<file path="config.mk">
export PLATFORM = asap7
export DESIGN_NAME = mem_access_ctrl
export DESIGN_NICKNAME = d
export VERILOG_FILES = /design/src/rtl/mem_access_ctrl_pkg.sv /design/src/rtl/mem_access_ctrl_lane_align.sv /design/src/rtl/mem_access_ctrl.sv
export SDC_FILE = /design/constraint.sdc
export NUM_CORES = 1
export LEC_CHECK = 0
export ABC_AREA = 0
export BUFFER_PORTS_ARGS = -buffer_cell BUFx2_ASAP7_75t_R
export CAP_MARGIN = 10
export CORE_MARGIN = 1.2
export CORE_UTILIZATION = 58
export CORNER = BC
export CTS_CLUSTER_SIZE = 14
export DETAILED_ROUTE_END_ITERATION = 10
export PLACE_DENSITY_LB_ADDON = 0.15
export SLEW_MARGIN = 0
export SYNTH_ARGS = -nofsm -noshare
export SYNTH_HDL_FRONTEND = slang
export SYNTH_SLANG_ARGS = --single-unit
</file>
<file path="constraint.sdc">
# times in ps, capacitances in fF
create_clock -name clk -period 450 [get_ports clk]
set_input_delay 67.5 -clock clk [delete_from_list [all_inputs] [get_ports clk]]
set_output_delay 67.5 -clock clk [all_outputs]
set_load 5 [all_outputs]
</file>
<file path="src/rtl/mem_access_ctrl_pkg.sv">
// -----------------------------------------------------------------------------
// mem_access_ctrl_pkg
//   Shared definitions for the MEM-stage data-memory access sequencer:
//   access-size codes, sequencer state encoding and the alignment check
//   used by the request-detect logic.
// -----------------------------------------------------------------------------
package mem_access_ctrl_pkg;

    // Access size codes as presented on mem_size (2'b11 behaves as word).
    localparam logic [1:0] MEM_SIZE_BYTE = 2'b00;
    localparam logic [1:0] MEM_SIZE_HALF = 2'b01;
    localparam logic [1:0] MEM_SIZE_WORD = 2'b10;

    // Sequencer states.
    typedef enum logic [1:0] {
        ST_IDLE = 2'b00,
        ST_REQ  = 2'b01,
        ST_DONE = 2'b10
    } mac_state_e;

    // Half accesses need an even address, word (and code 11) accesses need a
    // word-aligned address; bytes are always aligned.
    function automatic logic is_misaligned(input logic [1:0] size,
                                           input logic [1:0] addr_lo);
        logic mis;
        case (size)
            MEM_SIZE_BYTE: mis = 1'b0;
            MEM_SIZE_HALF: mis = addr_lo[0];
            default:       mis = |addr_lo;
        endcase
        return mis;
    endfunction

endpackage : mem_access_ctrl_pkg

</file>
<file path="src/rtl/mem_access_ctrl_lane_align.sv">
// -----------------------------------------------------------------------------
// mem_lane_align
//   Purely combinational byte-lane steering for the data bus.
//   Store side: byte enables and lane-replicated write data.
//   Load side : lane extraction from the raw bus word plus sign/zero extension.
//
// Ports
//   size_i      access size code
//   addr_lo_i   byte offset within the word (address bits [1:0])
//   unsigned_i  1 = zero-extend loads, 0 = sign-extend
//   wdata_i     right-justified store data
//   rdata_i     raw 32-bit word from the bus
//   be_o        byte enables for the access
//   wdata_o     store data replicated across all candidate lanes
//   rdata_o     selected lane, extended to 32 bits
// -----------------------------------------------------------------------------
module mem_lane_align
    import mem_access_ctrl_pkg::*;
(
    input  logic [1:0]  size_i,
    input  logic [1:0]  addr_lo_i,
    input  logic        unsigned_i,
    input  logic [31:0] wdata_i,
    input  logic [31:0] rdata_i,
    output logic [3:0]  be_o,
    output logic [31:0] wdata_o,
    output logic [31:0] rdata_o
);

    logic [7:0]  lane_byte;
    logic [15:0] lane_half;

    // Store path: enables and replicated data.
    always_comb begin
        be_o    = 4'b1111;
        wdata_o = wdata_i;
        case (size_i)
            MEM_SIZE_BYTE: begin
                be_o    = 4'b0001 << addr_lo_i;
                wdata_o = {4{wdata_i[7:0]}};
            end
            MEM_SIZE_HALF: begin
                be_o    = addr_lo_i[1] ? 4'b1100 : 4'b0011;
                wdata_o = {2{wdata_i[15:0]}};
            end
            default: begin
                be_o    = 4'b1111;
                wdata_o = wdata_i;
            end
        endcase
    end

    // Load path: pick the addressed lane, then extend.
    always_comb begin
        lane_byte = rdata_i[7:0];
        case (addr_lo_i)
            2'd0:    lane_byte = rdata_i[7:0];
            2'd1:    lane_byte = rdata_i[15:8];
            2'd2:    lane_byte = rdata_i[23:16];
            default: lane_byte = rdata_i[31:24];
        endcase
        lane_half = addr_lo_i[1] ? rdata_i[31:16] : rdata_i[15:0];

        rdata_o = rdata_i;
        case (size_i)
            MEM_SIZE_BYTE: rdata_o = unsigned_i ? {24'h000000, lane_byte}
                                                : {{24{lane_byte[7]}}, lane_byte};
            MEM_SIZE_HALF: rdata_o = unsigned_i ? {16'h0000, lane_half}
                                                : {{16{lane_half[15]}}, lane_half};
            default:       rdata_o = rdata_i;
        endcase
    end

endmodule : mem_lane_align

</file>
<file path="src/rtl/mem_access_ctrl.sv">
// -----------------------------------------------------------------------------
// mem_access_ctrl
//   Sequencer that turns a MEM-stage load/store into a req/ack transaction on
//   the data bus, stalling the pipeline until the access completes. Flags
//   misaligned accesses (no bus activity) and bus timeouts with a one-cycle
//   mem_err pulse.
//
// Parameters
//   TIMEOUT      cycles allowed in REQ without bus_ack before abort (1..255)
//
// Ports
//   clk, rst_n   pipeline clock, asynchronous active-low reset
//   mem_rd_en    load request        mem_wr_en   store request
//   mem_size     00 byte/01 half/10,11 word
//   mem_unsigned zero-extend loads   mem_addr    byte address
//   mem_wdata    right-justified store data
//   mem_stall    pipeline freeze     mem_rdata   aligned/extended load data
//   mem_valid    access complete     mem_err     misalign/timeout pulse
//   bus_req/we/addr/wdata/be         bus request side
//   bus_ack/bus_rdata                bus response side
// -----------------------------------------------------------------------------
module mem_access_ctrl
    import mem_access_ctrl_pkg::*;
#(
    parameter int unsigned TIMEOUT = 255
) (
    input  logic        clk,
    input  logic        rst_n,
    input  logic        mem_rd_en,
    input  logic        mem_wr_en,
    input  logic [1:0]  mem_size,
    input  logic        mem_unsigned,
    input  logic [31:0] mem_addr,
    input  logic [31:0] mem_wdata,
    output logic        mem_stall,
    output logic [31:0] mem_rdata,
    output logic        mem_valid,
    output logic        mem_err,
    output logic        bus_req,
    output logic        bus_we,
    output logic [31:0] bus_addr,
    output logic [31:0] bus_wdata,
    output logic [3:0]  bus_be,
    input  logic        bus_ack,
    input  logic [31:0] bus_rdata
);

    localparam logic [7:0] TO_LAST = 8'(TIMEOUT - 1);

    mac_state_e  state_q, state_d;
    logic [7:0]  cnt_q, cnt_d;
    logic [31:0] addr_q, addr_d;
    logic [1:0]  size_q, size_d;
    logic        uns_q, uns_d;
    logic        we_q, we_d;
    logic [31:0] wdata_q, wdata_d;
    logic [31:0] rdata_q, rdata_d;
    logic        err_q, err_d;

    logic        stall_c;
    logic        err_c;
    logic        valid_c;
    logic [31:0] rdata_c;
    logic        in_req;

    logic [3:0]  la_be;
    logic [31:0] la_wdata;
    logic [31:0] la_rdata;

    // Single steering instance serves both directions; it always sees the
    // latched access so bus outputs stay stable for the whole REQ phase.
    mem_lane_align u_lane_align (
        .size_i     (size_q),
        .addr_lo_i  (addr_q[1:0]),
        .unsigned_i (uns_q),
        .wdata_i    (wdata_q),
        .rdata_i    (bus_rdata),
        .be_o       (la_be),
        .wdata_o    (la_wdata),
        .rdata_o    (la_rdata)
    );

    always_ff @(posedge clk or negedge rst_n) begin
        if (!rst_n) begin
            state_q <= ST_IDLE;
            cnt_q   <= '0;
            addr_q  <= '0;
            size_q  <= '0;
            uns_q   <= 1'b0;
            we_q    <= 1'b0;
            wdata_q <= '0;
            rdata_q <= '0;
            err_q   <= 1'b0;
        end else begin
            state_q <= state_d;
            cnt_q   <= cnt_d;
            addr_q  <= addr_d;
            size_q  <= size_d;
            uns_q   <= uns_d;
            we_q    <= we_d;
            wdata_q <= wdata_d;
            rdata_q <= rdata_d;
            err_q   <= err_d;
        end
    end

    always_comb begin
        state_d = state_q;
        cnt_d   = cnt_q;
        addr_d  = addr_q;
        size_d  = size_q;
        uns_d   = uns_q;
        we_d    = we_q;
        wdata_d = wdata_q;
        rdata_d = rdata_q;
        err_d   = err_q;
        stall_c = 1'b0;
        err_c   = 1'b0;
        valid_c = 1'b0;
        rdata_c = '0;
        in_req  = 1'b0;

        case (state_q)
            ST_IDLE: begin
                if (mem_rd_en || mem_wr_en) begin
                    if (is_misaligned(mem_size, mem_addr[1:0])) begin
                        // Rejected in place: error pulse, no stall, no bus cycle.
                        err_c = 1'b1;
                    end else begin
                        stall_c = 1'b1;
                        addr_d  = mem_addr;
                        size_d  = mem_size;
                        uns_d   = mem_unsigned;
                        we_d    = mem_wr_en;
                        wdata_d = mem_wdata;
                        cnt_d   = '0;
                        err_d   = 1'b0;
                        state_d = ST_REQ;
                    end
                end
            end
            ST_REQ: begin
                in_req  = 1'b1;
                stall_c = 1'b1;
                if (bus_ack) begin
                    // Ack beats timeout even in the last allowed cycle.
                    rdata_d = we_q ? 32'h0 : la_rdata;
                    err_d   = 1'b0;
                    state_d = ST_DONE;
                end else if (cnt_q == TO_LAST) begin
                    rdata_d = '0;
                    err_d   = 1'b1;
                    state_d = ST_DONE;
                end else begin
                    cnt_d = cnt_q + 8'd1;
                end
            end
            ST_DONE: begin
                valid_c = 1'b1;
                rdata_c = rdata_q;
                err_c   = err_q;
                state_d = ST_IDLE;
            end
            default: begin
                state_d = ST_IDLE;
            end
        endcase
    end

    // Combinational IDLE responses follow the inputs, so hold them off while
    // reset is asserted to keep every output at its reset value.
    assign mem_stall = stall_c & rst_n;
    assign mem_err   = err_c & rst_n;
    assign mem_valid = valid_c;
    assign mem_rdata = rdata_c;

    assign bus_req   = in_req;
    assign bus_we    = in_req & we_q;
    assign bus_addr  = in_req ? {addr_q[31:2], 2'b00} : 32'h0;
    assign bus_wdata = in_req ? la_wdata : 32'h0;
    assign bus_be    = in_req ? la_be : 4'h0;

endmodule : mem_access_ctrl
</file>
==> qor.yml, run 1 <==
r2r_cells: 6
cts_sinks: 111
m4_length_microns: 321
worstSetupPathType: "flop to primary output"
synth_seq_cells: 111
finalSetupViolCount: 0
synthesis.area_sq_um: 91.6
grt-ovfl-total: 0
worst-path-buf-inv: 1
finalSetupTns_ps: 0
min_to: "addr_q[29]$_DFFE_PN0P_"
crit_fanout: 59
num_rows: 45
track_usage_pct: 11.8
final_nets: 1027
p_per_area_nw_per_um2: 15800
path_delay_family: "compound AO/OA/AOI/OAI gates"
wl_m3_mm: 1.05
start_kind: "flop"
io_buffers: 206
drc: 0
htreeDepth: 3
yosysUniqueCellTypes: 34
cts_hold_buf: 0
yosysWarnings: 1
layout-drive-gt1-share_pct: 36.3
grt_pass1_wl_mm: 3.40
post_drt_wl_per_cell_microns: 2.16
cts_buffer_depth: 2
cts_buffers: 9
min_from: "mem_addr[29]"
cpPeakStageDelay_ps: 78
hold_viol: 0
slew_viol_final: 0
critPathRequiredTime_ps: 383
min_path_cells: 2
cp_cell_sequence: "OA211x2 -> AND3x4 -> OA21x2 -> BUFx2"
clkTransAtPathRegs_ps: 27
area_growth_pct: 23.1
grt_max_degree: 68
ys_seq_area_share_pct: 45.9
yosys.area.top_type: "DFFASRHQNx1"
tightest_slew_ps: 193
cts_tree: "done"
maxCapViolCount: 0
hold_class: "input pin to flop"
antenna_cells_inserted: 0
cp-end-kind: "primary output"
drtIter0Drc: 240
dr.pass1.iters: 4
period_minus_slack_ps: 385
power_leakage_nw: 50.4
reg2reg_to: "rdata_q[26]$_DFFE_PN0P_"
die_h_microns: 15.0
place.gp.congestion: 0.610
initial_core_util_pct: 60.5
io_pins: 209
fin_total_pwr_mw: 1.78
clock_latency_ps: 51
relSlewSlack_pct: 39.5
synth_cells: 639
wl_mm: 2.20
fin_worst_skew_ps: 3.90
cp_slowest_cell: "DFFASRHQNx1"
synth_top_area_share_pct: 45.9
ir_drop_uv: 3920
synth_area_per_cell_sq_um: 0.143
hpwl_mm: 1.67
r2r_start: "state_q[0]$_DFFE_PN0P_"
postCtsSetupBuffers: 0
synthTopCellsByArea: "DFFASRHQNx1, NOR2x1, AO21x1, OA211x2, OAI22x1"
cp.arrival_ps: 318
cts_root_buffer: "BUFx4"
fmax_mhz: 2600
rrSetupSlack_ps: 105
period_share_pct: 85.6
fillers: 798
core-area_sq_um: 152
m2_length_microns: 710
cts_resized: 0
rsz0062_at_grt: "false"
viasPerCell: 7.13
vias: 7262
die_w_microns: 15.0
status: "complete, no violations"
ant_nets: 0
grt_pass1_vias: 6515
die_area_sq_um: 224
[worst max path at each step]
stage | startpoint | end | slack (ps) | depth (start not counted)
final | state_q[1]$_DFFE_PN0P_ | mem_stall | 65 | 4
after global routing | state_q[0]$_DFFE_PN0P_ | bus_wdata[24] | 63 | 5
after CTS | state_q[0]$_DFFE_PN0P_ | bus_wdata[24] | 83 | 5
after detailed placement | state_q[0]$_DFFE_PN0P_ | rdata_q[25]$_DFFE_PN0P_ | 122 | 6
after global placement | state_q[0]$_DFFE_PN0P_ | rdata_q[22]$_DFFE_PN0P_ | 125 | 6
after floorplan | mem_rd_en | mem_stall | 188 | 6
[per-layer routing]
layer	track usage, %	vias up	share of wire [%]
M3	22.7	653	48
M2	25.7	3844	32
M1	-	2635	-
M7	0	-	0
M6	0	0	0
M5	4.60	2	5.6
M4	5.05	128	15
[metrics by stage]
step                      area, sq um  setup WS (ps)  hold WS [ps]  utilization [%]  std cells
after global routing              113           62.9          21.2             74.4       1018
after global placement            110            125          39.9             72.8       1002
final                             113           64.8          23.7             74.4       1018
after floorplan                  96.5            188          38.7                -        750
after detailed placement          110            122          40.2             72.8       1002
after CTS                         113           83.4          22.9             74.4       1018
[cells in the mapped netlist]
library cell    n
AND2x2         25
AND3x1         23
AO21x1         83
AO222x2         7
AO22x1          7
AO31x2          1
AOI211x1        8
AOI21x1         3
AOI221x1        1
BUFx12f         2
BUFx2          39
BUFx3           5
BUFx4f          1
BUFx6f          4
DFFASRHQNx1   111
INVx1          54
INVx8           1
NAND2x1        24
NAND2x2         2
NAND3x1         1
NOR2x1        112
OA211x2        53
OA21x2          4
OAI21x1         5
OAI22x1        25
OR2x2          10
OR3x1          17
OR4x1           4
OR4x2           1
OR5x1           1
TIEHIx1         1
TIELOx1         1
XNOR2x2         2
XOR2x2          1
[power breakdown]
group	switching [mW]	total [mW]	internal, mW
sequential	0.145	0.684	0.538
clock	0.135	0.209	0.0744
combinational	0.486	0.884	0.399
[registers in the layout, summed over array words and instances, names as in the netlist]
register,cells
state_q,2
rdata_q,32
we_q,1
size_q,2
addr_q,32
cnt_q,8
err_q,1
wdata_q,32
uns_q,1
[final cells by class]
cell class              count  area [sq um]  share of cell area [%]
inverters                  55          2.51                    2.22
well taps                  90          2.62                    2.33
multi-input cells         420          42.6                    37.7
clock buffers              10          1.15                    1.02
tie cells                 113          4.94                    4.38
repair buffers            213          15.7                    13.9
flip-flops and latches    111          42.1                    37.3
clock inverters             6          1.21                    1.07
[cells in the final DEF (no fill, tap or decap), drive strengths merged]
| cell | count |
|---|---|
| AND2 | 25 |
| AND3 | 23 |
| AO21 | 83 |
| AO22 | 7 |
| AO222 | 7 |
| AO31 | 1 |
| AOI21 | 3 |
| AOI211 | 8 |
| AOI221 | 1 |
| BUF | 223 |
| CKINVDC | 3 |
| DFFASRHQN | 111 |
| INV | 58 |
| NAND2 | 26 |
| NAND3 | 1 |
| NOR2 | 112 |
| OA21 | 4 |
| OA211 | 53 |
| OAI21 | 5 |
| OAI22 | 25 |
| OR2 | 10 |
| OR3 | 17 |
| OR4 | 5 |
| OR5 | 1 |
| TIEHI | 111 |
| TIELO | 2 |
| XNOR2 | 2 |
| XOR2 | 1 |
[cell families (layout without fill, tap and decap cells)]
kind of cell	count (synthesis)	count (layout)	share of synthesized area [%]
and+or+nand+nor	220	220	21.3
AOI/OAI and AO/OA	197	197	24.5
DFF	111	111	45.9
buffers and inverters	106	284	7.65
xor gates and xnor gates	3	3	0.525
other	2	113	0.0955
Note: power is estimated with default switching activity, not from simulation.
==> inputs of run 2 (changes only) <==
--- a/config.mk
+++ b/config.mk
@@ -9,11 +9,12 @@
 export BUFFER_PORTS_ARGS = -buffer_cell BUFx2_ASAP7_75t_R
 export CAP_MARGIN = 10
 export CORE_MARGIN = 1.2
-export CORE_UTILIZATION = 58
+export CORE_UTILIZATION = 54
 export CORNER = BC
 export CTS_CLUSTER_SIZE = 14
 export DETAILED_ROUTE_END_ITERATION = 10
 export PLACE_DENSITY_LB_ADDON = 0.15
+export REMOVE_ABC_BUFFERS = 1
 export SLEW_MARGIN = 0
 export SYNTH_ARGS = -nofsm -noshare
 export SYNTH_HDL_FRONTEND = slang
==> constraint.sdc (replaced) <==
# times in ps, capacitances in fF
create_clock -name clk -period 360 [get_ports clk]
set_input_delay 54 -clock clk [delete_from_list [all_inputs] [get_ports clk]]
set_output_delay 54 -clock clk [all_outputs]
set_load 5 [all_outputs]
==> run 2 against run 1 <==
Effect of this change:
- clock skew is 0.058 ps lower
- clock-buffer cell count is 3 higher
- cell area is 0.28% higher
- final cell count is 0.98% higher
- largest power group unchanged
- critical path depth is 2 higher
- worst setup slack worse by 46 ps
- first-iteration DRC count is 24% lower
- non-clock buffer count is 6 higher
- global-route usage is 0.25 points lower
==> qor.yml, run 2 (same netlist as run 1, synthesis figures left out) <==
status: "complete, no violations"
hold_ws_ps: 11.4  # -12.3 ps
place.gp.congestion: 0.586  # -3.9%
pre_cts_ws_ps: 16.2  # -106 ps
slew_viol_final: 0  # unchanged
hold_class: "input pin to async pin"
die_w_microns: 15.4  # +3.1%
fin_ws_ps: 18.6  # -46.2 ps
fin_total_pwr_mw: 2.25  # +26%
cp-end-kind: "primary output"
cp_cell_sequence: "INVx1 -> NAND2x2 -> BUFx3 -> BUFx6f -> AOI211x1 -> BUFx2"
layout-drive-gt1-share_pct: 36.8  # +0.52 points
multiInputGateArea_sq_um: 42.6  # unchanged
drtIter0Drc: 183  # -24%
worst-path-buf-inv: 4  # +3
dr.pass1.iters: 4  # unchanged
grt-ovfl-total: 0  # unchanged
p_per_area_nw_per_um2: 19900  # +26%
r2r_cells: 7  # +1
grt_pass1_vias: 6766  # +3.9%
hold_viol: 0  # unchanged
relSlewSlack_pct: 52.5  # +13 points
finalSetupTns_ps: 0  # unchanged
cts_hold_buf: 0  # unchanged
seq_area_sq_um: 42.1  # unchanged
htreeDepth: 3  # unchanged
track_usage_pct: 11.5  # -0.25 points
reg_top3: "addr_q x32, rdata_q x32, wdata_q x32"
final_nets: 1033  # +0.58%
clock_latency_ps: 51  # about the same
start_kind: "flop"
cpPeakStageDelay_ps: 69  # -10 ps
hpwl_mm: 1.71  # +2.5%
cp.arrival_ps: 287  # -30 ps
dp.cells: 1010  # +0.80%
core-area_sq_um: 164  # +8.5%
worstSetupPathType: "flop to primary output"
io_buffers: 206  # unchanged
cts_buffers: 9  # unchanged
cts_root_buffer: "BUFx4"
viasPerCell: 7.13  # about the same
initial_core_util_pct: 55.7  # -4.7 points
period_minus_slack_ps: 341
tightest_slew_ps: 152  # -41.6 ps
finalSetupViolCount: 0  # unchanged
fillers: 884  # +11%
crit_fanout: 32  # -46%
maxCapViolCount: 0  # unchanged
num_rows: 47  # +4.4%
clkTransAtPathRegs_ps: 22  # -5 ps
period_share_pct: 94.8
grt_max_degree: 64  # -5.9%
ant_nets: 0  # unchanged
rrSetupSlack_ps: 53  # -52 ps
area_growth_pct: 23.4
wl_mm: 2.29  # +3.8%
grt_pass1_wl_mm: 3.59  # +5.7%
reg2reg_to: "rdata_q[19]$_DFFE_PN0P_"
fin_worst_skew_ps: 3.84  # -0.0579 ps
final_common_cell: "BUFx2"
cts_sinks: 111  # unchanged
path_delay_family: "buffers and inverters"
post_drt_wl_per_cell_microns: 2.22  # +2.8%
antenna_cells_inserted: 0  # unchanged
rsz0062_at_grt: "false"
cp_slowest_cell: "DFFASRHQNx1"
critPathRequiredTime_ps: 306  # -77 ps
finalNonFillerCells: 1028  # +0.98%
vias: 7333  # +0.98%
r2r_start: "state_q[0]$_DFFE_PN0P_"
power_leakage_nw: 51.3  # +1.7%
cts_buffer_depth: 2  # unchanged
drc: 0  # unchanged
layout.cells.most_common_list: "BUFx2, NOR2x1, DFFASRHQNx1, TIEHIx1, AO21x1"
cts_tree: "done"
fmax_mhz: 2930
die_h_microns: 15.4  # +3.1%
io_pins: 209  # unchanged
die_area_sq_um: 238  # +6.2%
ir_drop_uv: 5170  # +32%
[run 2: cell types whose count changed in the layout (fill, tap and decap cells not counted), sizes merged]
| cell | change |
|---|---|
| BUF | +9 |
| CKINVDC | -3 |
[run 2: worst max path at each step]
stage,start,to,slack (ps),cells after the start
after global routing,state_q[0]$_DFFE_PN0P_,bus_wdata[26],6,6
after detailed placement,state_q[0]$_DFFE_PN0P_,bus_wdata[10],16,5
after CTS,state_q[0]$_DFFE_PN0P_,bus_wdata[26],25,6
after floorplan,state_q[1]$_DFFE_PN0P_,mem_stall,-146,3
after global placement,state_q[0]$_DFFE_PN0P_,bus_wdata[9],22,5
final,state_q[0]$_DFFE_PN0P_,bus_wdata[26],19,6
[run 2: what timing repair did]
item | in CTS | in global routing
gates resized for setup | 1 | 0
setup buffers | 2 | 0
setup endpoints to repair | 19 | 0
[run 2: metal layers]
metal  global-route usage (%)  wire, microns
M7                          0              0
M2                       25.2            763
M5                       3.79            114
M3                       22.3           1080
M4                       5.28            329
M6                          0              0
[run 2: area by class of cell]
type / count / share of cell area [%]
Clock buffer: 13 / 1.44
Clock inverter: 3 / 0.245
Inverter: 55 / 2.23
Multi-Input combinational cell: 420 / 37.6
Sequential cell: 111 / 37.2
Tap cell: 94 / 2.42
Tie cell: 113 / 4.37
Timing Repair Buffer: 219 / 14.4
[run 2: through the flow]
step           util, %  area (sq um)
6_report          68.8           113
5_1_grt           68.8           113
4_1_cts           68.8           113
3_5_place_dp      67.5           111
3_3_place_gp      67.5           111
2_1_floorplan        -          92.0
[run 2: power by group]
group	total, mW	switching (mW)	internal [mW]
Combinational	1.12	0.622	0.502
Sequential	0.847	0.174	0.673
Clock	0.275	0.156	0.120
Total	2.25	0.951	1.29
[run 2: worst reg2reg max path: cells and delay by family, from the launching register on]
kind / cells / stage delay (ps)
compound gates: 1 / 25
flops: 1 / 68
simple gates: 2 / 61
buf+inv: 4 / 138
==> inputs of run 3 (changes only) <==
--- a/config.mk
+++ b/config.mk
@@ -15,7 +15,10 @@
 export DETAILED_ROUTE_END_ITERATION = 10
 export PLACE_DENSITY_LB_ADDON = 0.15
 export REMOVE_ABC_BUFFERS = 1
+export SKIP_LAST_GASP = 1
 export SLEW_MARGIN = 0
 export SYNTH_ARGS = -nofsm -noshare
 export SYNTH_HDL_FRONTEND = slang
+export SYNTH_HIERARCHICAL = 1
+export SYNTH_MINIMUM_KEEP_SIZE = 0
 export SYNTH_SLANG_ARGS = --single-unit
==> run 3 against run 2 <==
Effect of this change:
- register-to-register slack improved by 26 ps
- flip-flop and latch count did not move
- clock skew rose by 1.3 ps
- global-route usage fell by 0.52 points
- critical path type unchanged
- hold slack barely moved
==> qor.yml, run 3 <==
area_growth_pct: 20.3
min_to: "addr_q[30]$_DFFE_PN0P_"
period_minus_slack_ps: 316  # -25.7 ps
die_w_microns: 15.9  # +3.2%
min_path_cells: 2
clkTransAtPathRegs_ps: 27  # +5 ps
htreeDepth: 3  # unchanged
grt_max_degree: 112  # +75%
top_usage_layer: "M2"
die_h_microns: 15.9  # +3.2%
cts_tree: "done"
synth_area_per_cell_sq_um: 0.127  # -11%
relSlewSlack_pct: 46.0  # -6.6 points
r2r_cells: 7  # unchanged
fmax_mhz: 3170  # +8.1%
rsz0062_at_grt: "false"
dominantRegCellSynth: "DFFASRHQNx1"
reg2reg_to: "rdata_q[9]$_DFFE_PN0P_"
start_kind: "flop"
synthesis.area_sq_um: 98.8  # +7.8%
worstSetupPathType: "flop to primary output"
core-area_sq_um: 178  # +8.2%
power_leakage_nw: 59.2  # +16%
dr.pass1.iters: 4  # unchanged
ys_top_cells_by_count: "AO21x1, DFFASRHQNx1, AND3x1, AND2x2, INVx1"
cts_buffers: 9  # unchanged
fin_worst_skew_ps: 5.14  # +1.30 ps
viasPerCell: 6.87  # -3.7%
cts_root_buffer: "BUFx4"
fin_total_pwr_mw: 2.29  # +1.9%
cp.arrival_ps: 262  # -26 ps
cts_sinks: 111  # unchanged
final_nets: 1149  # +11%
maxCapViolCount: 0  # unchanged
cts_resized: 0  # -1
initial_core_util_pct: 55.5  # -0.17 points
rrSetupSlack_ps: 80  # +26 ps
finish.utilization_pct: 66.8  # -1.9 points
grt_util_m4_pct: 4.31  # -0.97 points
ant_nets: 0  # unchanged
drc: 0  # unchanged
finalSetupViolCount: 0  # unchanged
synth.most_common_cell: "AO21x1"
clock_latency_ps: 52  # +2 ps
yosysUniqueCellTypes: 32  # -5.9%
layout.cells.most_common_list: "BUFx2, AO21x1, DFFASRHQNx1, TIEHIx1, AND3x1"
hold_class: "input pin to flop"
post_drt_wl_per_cell_microns: 2.01  # -9.6%
cp-end-kind: "primary output"
io_buffers: 206  # unchanged
gr-usage-m3_pct: 21.0  # -1.3 points
die_area_sq_um: 254  # +6.6%
postCtsSetupBuffers: 0  # -2
hpwl_mm: 1.68  # -1.7%
reg_top3: "addr_q x32, rdata_q x32, wdata_q x32"
ir_drop_uv: 4780  # -7.6%
track_usage_pct: 11.0  # -0.52 points
hold_viol: 0  # unchanged
cts_buffer_depth: 2  # unchanged
async_flop_share_pct: 100  # unchanged
cts_hold_buf: 0  # unchanged
drtIter0Drc: 204  # +11%
tightest_slew_ps: 173  # +21.0 ps
status: "complete, no violations"
final_common_cell: "BUFx2"
grt_pass1_vias: 7375  # +9.0%
grt-ovfl-total: 0  # unchanged
ys_seq_area_share_pct: 42.6  # -3.3 points
critPathRequiredTime_ps: 306  # about the same
synth_seq_cells: 111  # unchanged
yosysWarnings: 33  # +32
grt_pass1_wl_mm: 3.59  # unchanged
antenna_cells_inserted: 0  # unchanged
crit_fanout: 22  # -31%
min_from: "mem_addr[30]"
layout-drive-gt1-share_pct: 37.5  # +0.63 points
wl_mm: 2.31  # +0.87%
p_per_area_nw_per_um2: 19200  # -3.1%
vias: 7876  # +7.4%
num_rows: 49  # +4.3%
synth_cells: 775  # +21%
synthTopCellsByArea: "DFFASRHQNx1, AO21x1, AND3x1, AND2x2, NOR2x1"
use_m2_pct: 24.6  # -0.57 points
io_pins: 209  # unchanged
period_share_pct: 87.7  # -7.1 points
yosys.area.top_type: "DFFASRHQNx1"
slew_viol_final: 0  # unchanged
r2r_start: "addr_q[1]$_DFFE_PN0P_"
place.gp.congestion: 0.575  # -1.9%
synth_top_area_share_pct: 42.6  # -3.3 points
## run 3: cell count changes after synthesis, sizes merged, moves of 19 or more
cell and delta:
OA211 -47, AND3 +84, AND2 +62, BUF +19, NOR2 -47, OAI22 -24
INV +31, AO21 +92, NAND2 -19
## run 3: power by group
part	total, mW	switching (mW)	internal [mW]
registers	0.747	0.0943	0.652
logic	1.28	0.694	0.587
clock network	0.260	0.155	0.105
total	2.29	0.944	1.34
## run 3: worst max path at each step
stage / end / depth (start not counted) / startpoint / slack [ps]
floorplan: cnt_q[5]$_DFFE_PN0P_ / 6 / state_q[1]$_DFFE_PN0P_ / -135
global route: bus_wdata[30] / 5 / size_q[1]$_DFFE_PN0P_ / 29
detailed placement: rdata_q[9]$_DFFE_PN0P_ / 7 / addr_q[1]$_DFFE_PN0P_ / 86
global placement: rdata_q[9]$_DFFE_PN0P_ / 7 / addr_q[1]$_DFFE_PN0P_ / 85
finish: bus_wdata[30] / 5 / size_q[1]$_DFFE_PN0P_ / 44
CTS: bus_wdata[30] / 5 / size_q[1]$_DFFE_PN0P_ / 44
## run 3: through the flow
step,TNS [ps],cell area [sq um],setup slack (ps),std cells,hold slack [ps]
finish,0,119,44.2,1147,11.4
global route,0,119,28.9,1147,9.87
detailed placement,0,117,85.8,1132,47.2
global placement,0,117,85.1,1132,46.7
CTS,0,119,44.2,1147,11.5
floorplan,-13183,98.1,-135,816,37.1
## run 3: routing by layer
| metal | vias up | routed length, microns | part of all wire, % |
|---|---|---|---|
| M7 | - | 0 | 0 |
| M6 | 0 | 0 | 0 |
| M5 | 0 | 145 | 6.3 |
| M4 | 123 | 310 | 13 |
| M3 | 604 | 1050 | 46 |
| M2 | 4148 | 796 | 35 |
| M1 | 3001 | - | - |
## run 3: cell families (layout without fill, tap and decap cells)
kind of cell,Yosys count,after routing,share of synthesized area (%)
other,2,113,0.0885
AND/OR/NAND/NOR,277,277,24.8
XOR/XNOR,1,1,0.162
AO/OA/AOI/OAI,228,228,22.9
flip-flops,111,111,42.6
buffers and inverters,156,319,9.52
## run 3: area by class of cell
cell class / count / area, sq um
Fill cell: 1091 / 59.0
Tap cell: 98 / 2.86
Multi-Input combinational cell: 506 / 47.2
Inverter: 86 / 3.82
Clock buffer: 11 / 1.39
Tie cell: 113 / 4.94
Timing Repair Buffer: 218 / 16.2
Sequential cell: 111 / 42.1
Clock inverter: 4 / 0.321
## run 3: worst max-delay path, stage by stage (launching register included)
cell and delay (ps):
DFFASRHQNx1 41, INVx1 36, INVx1 62, AO21x1 31, AND3x1 14, BUFx2 20
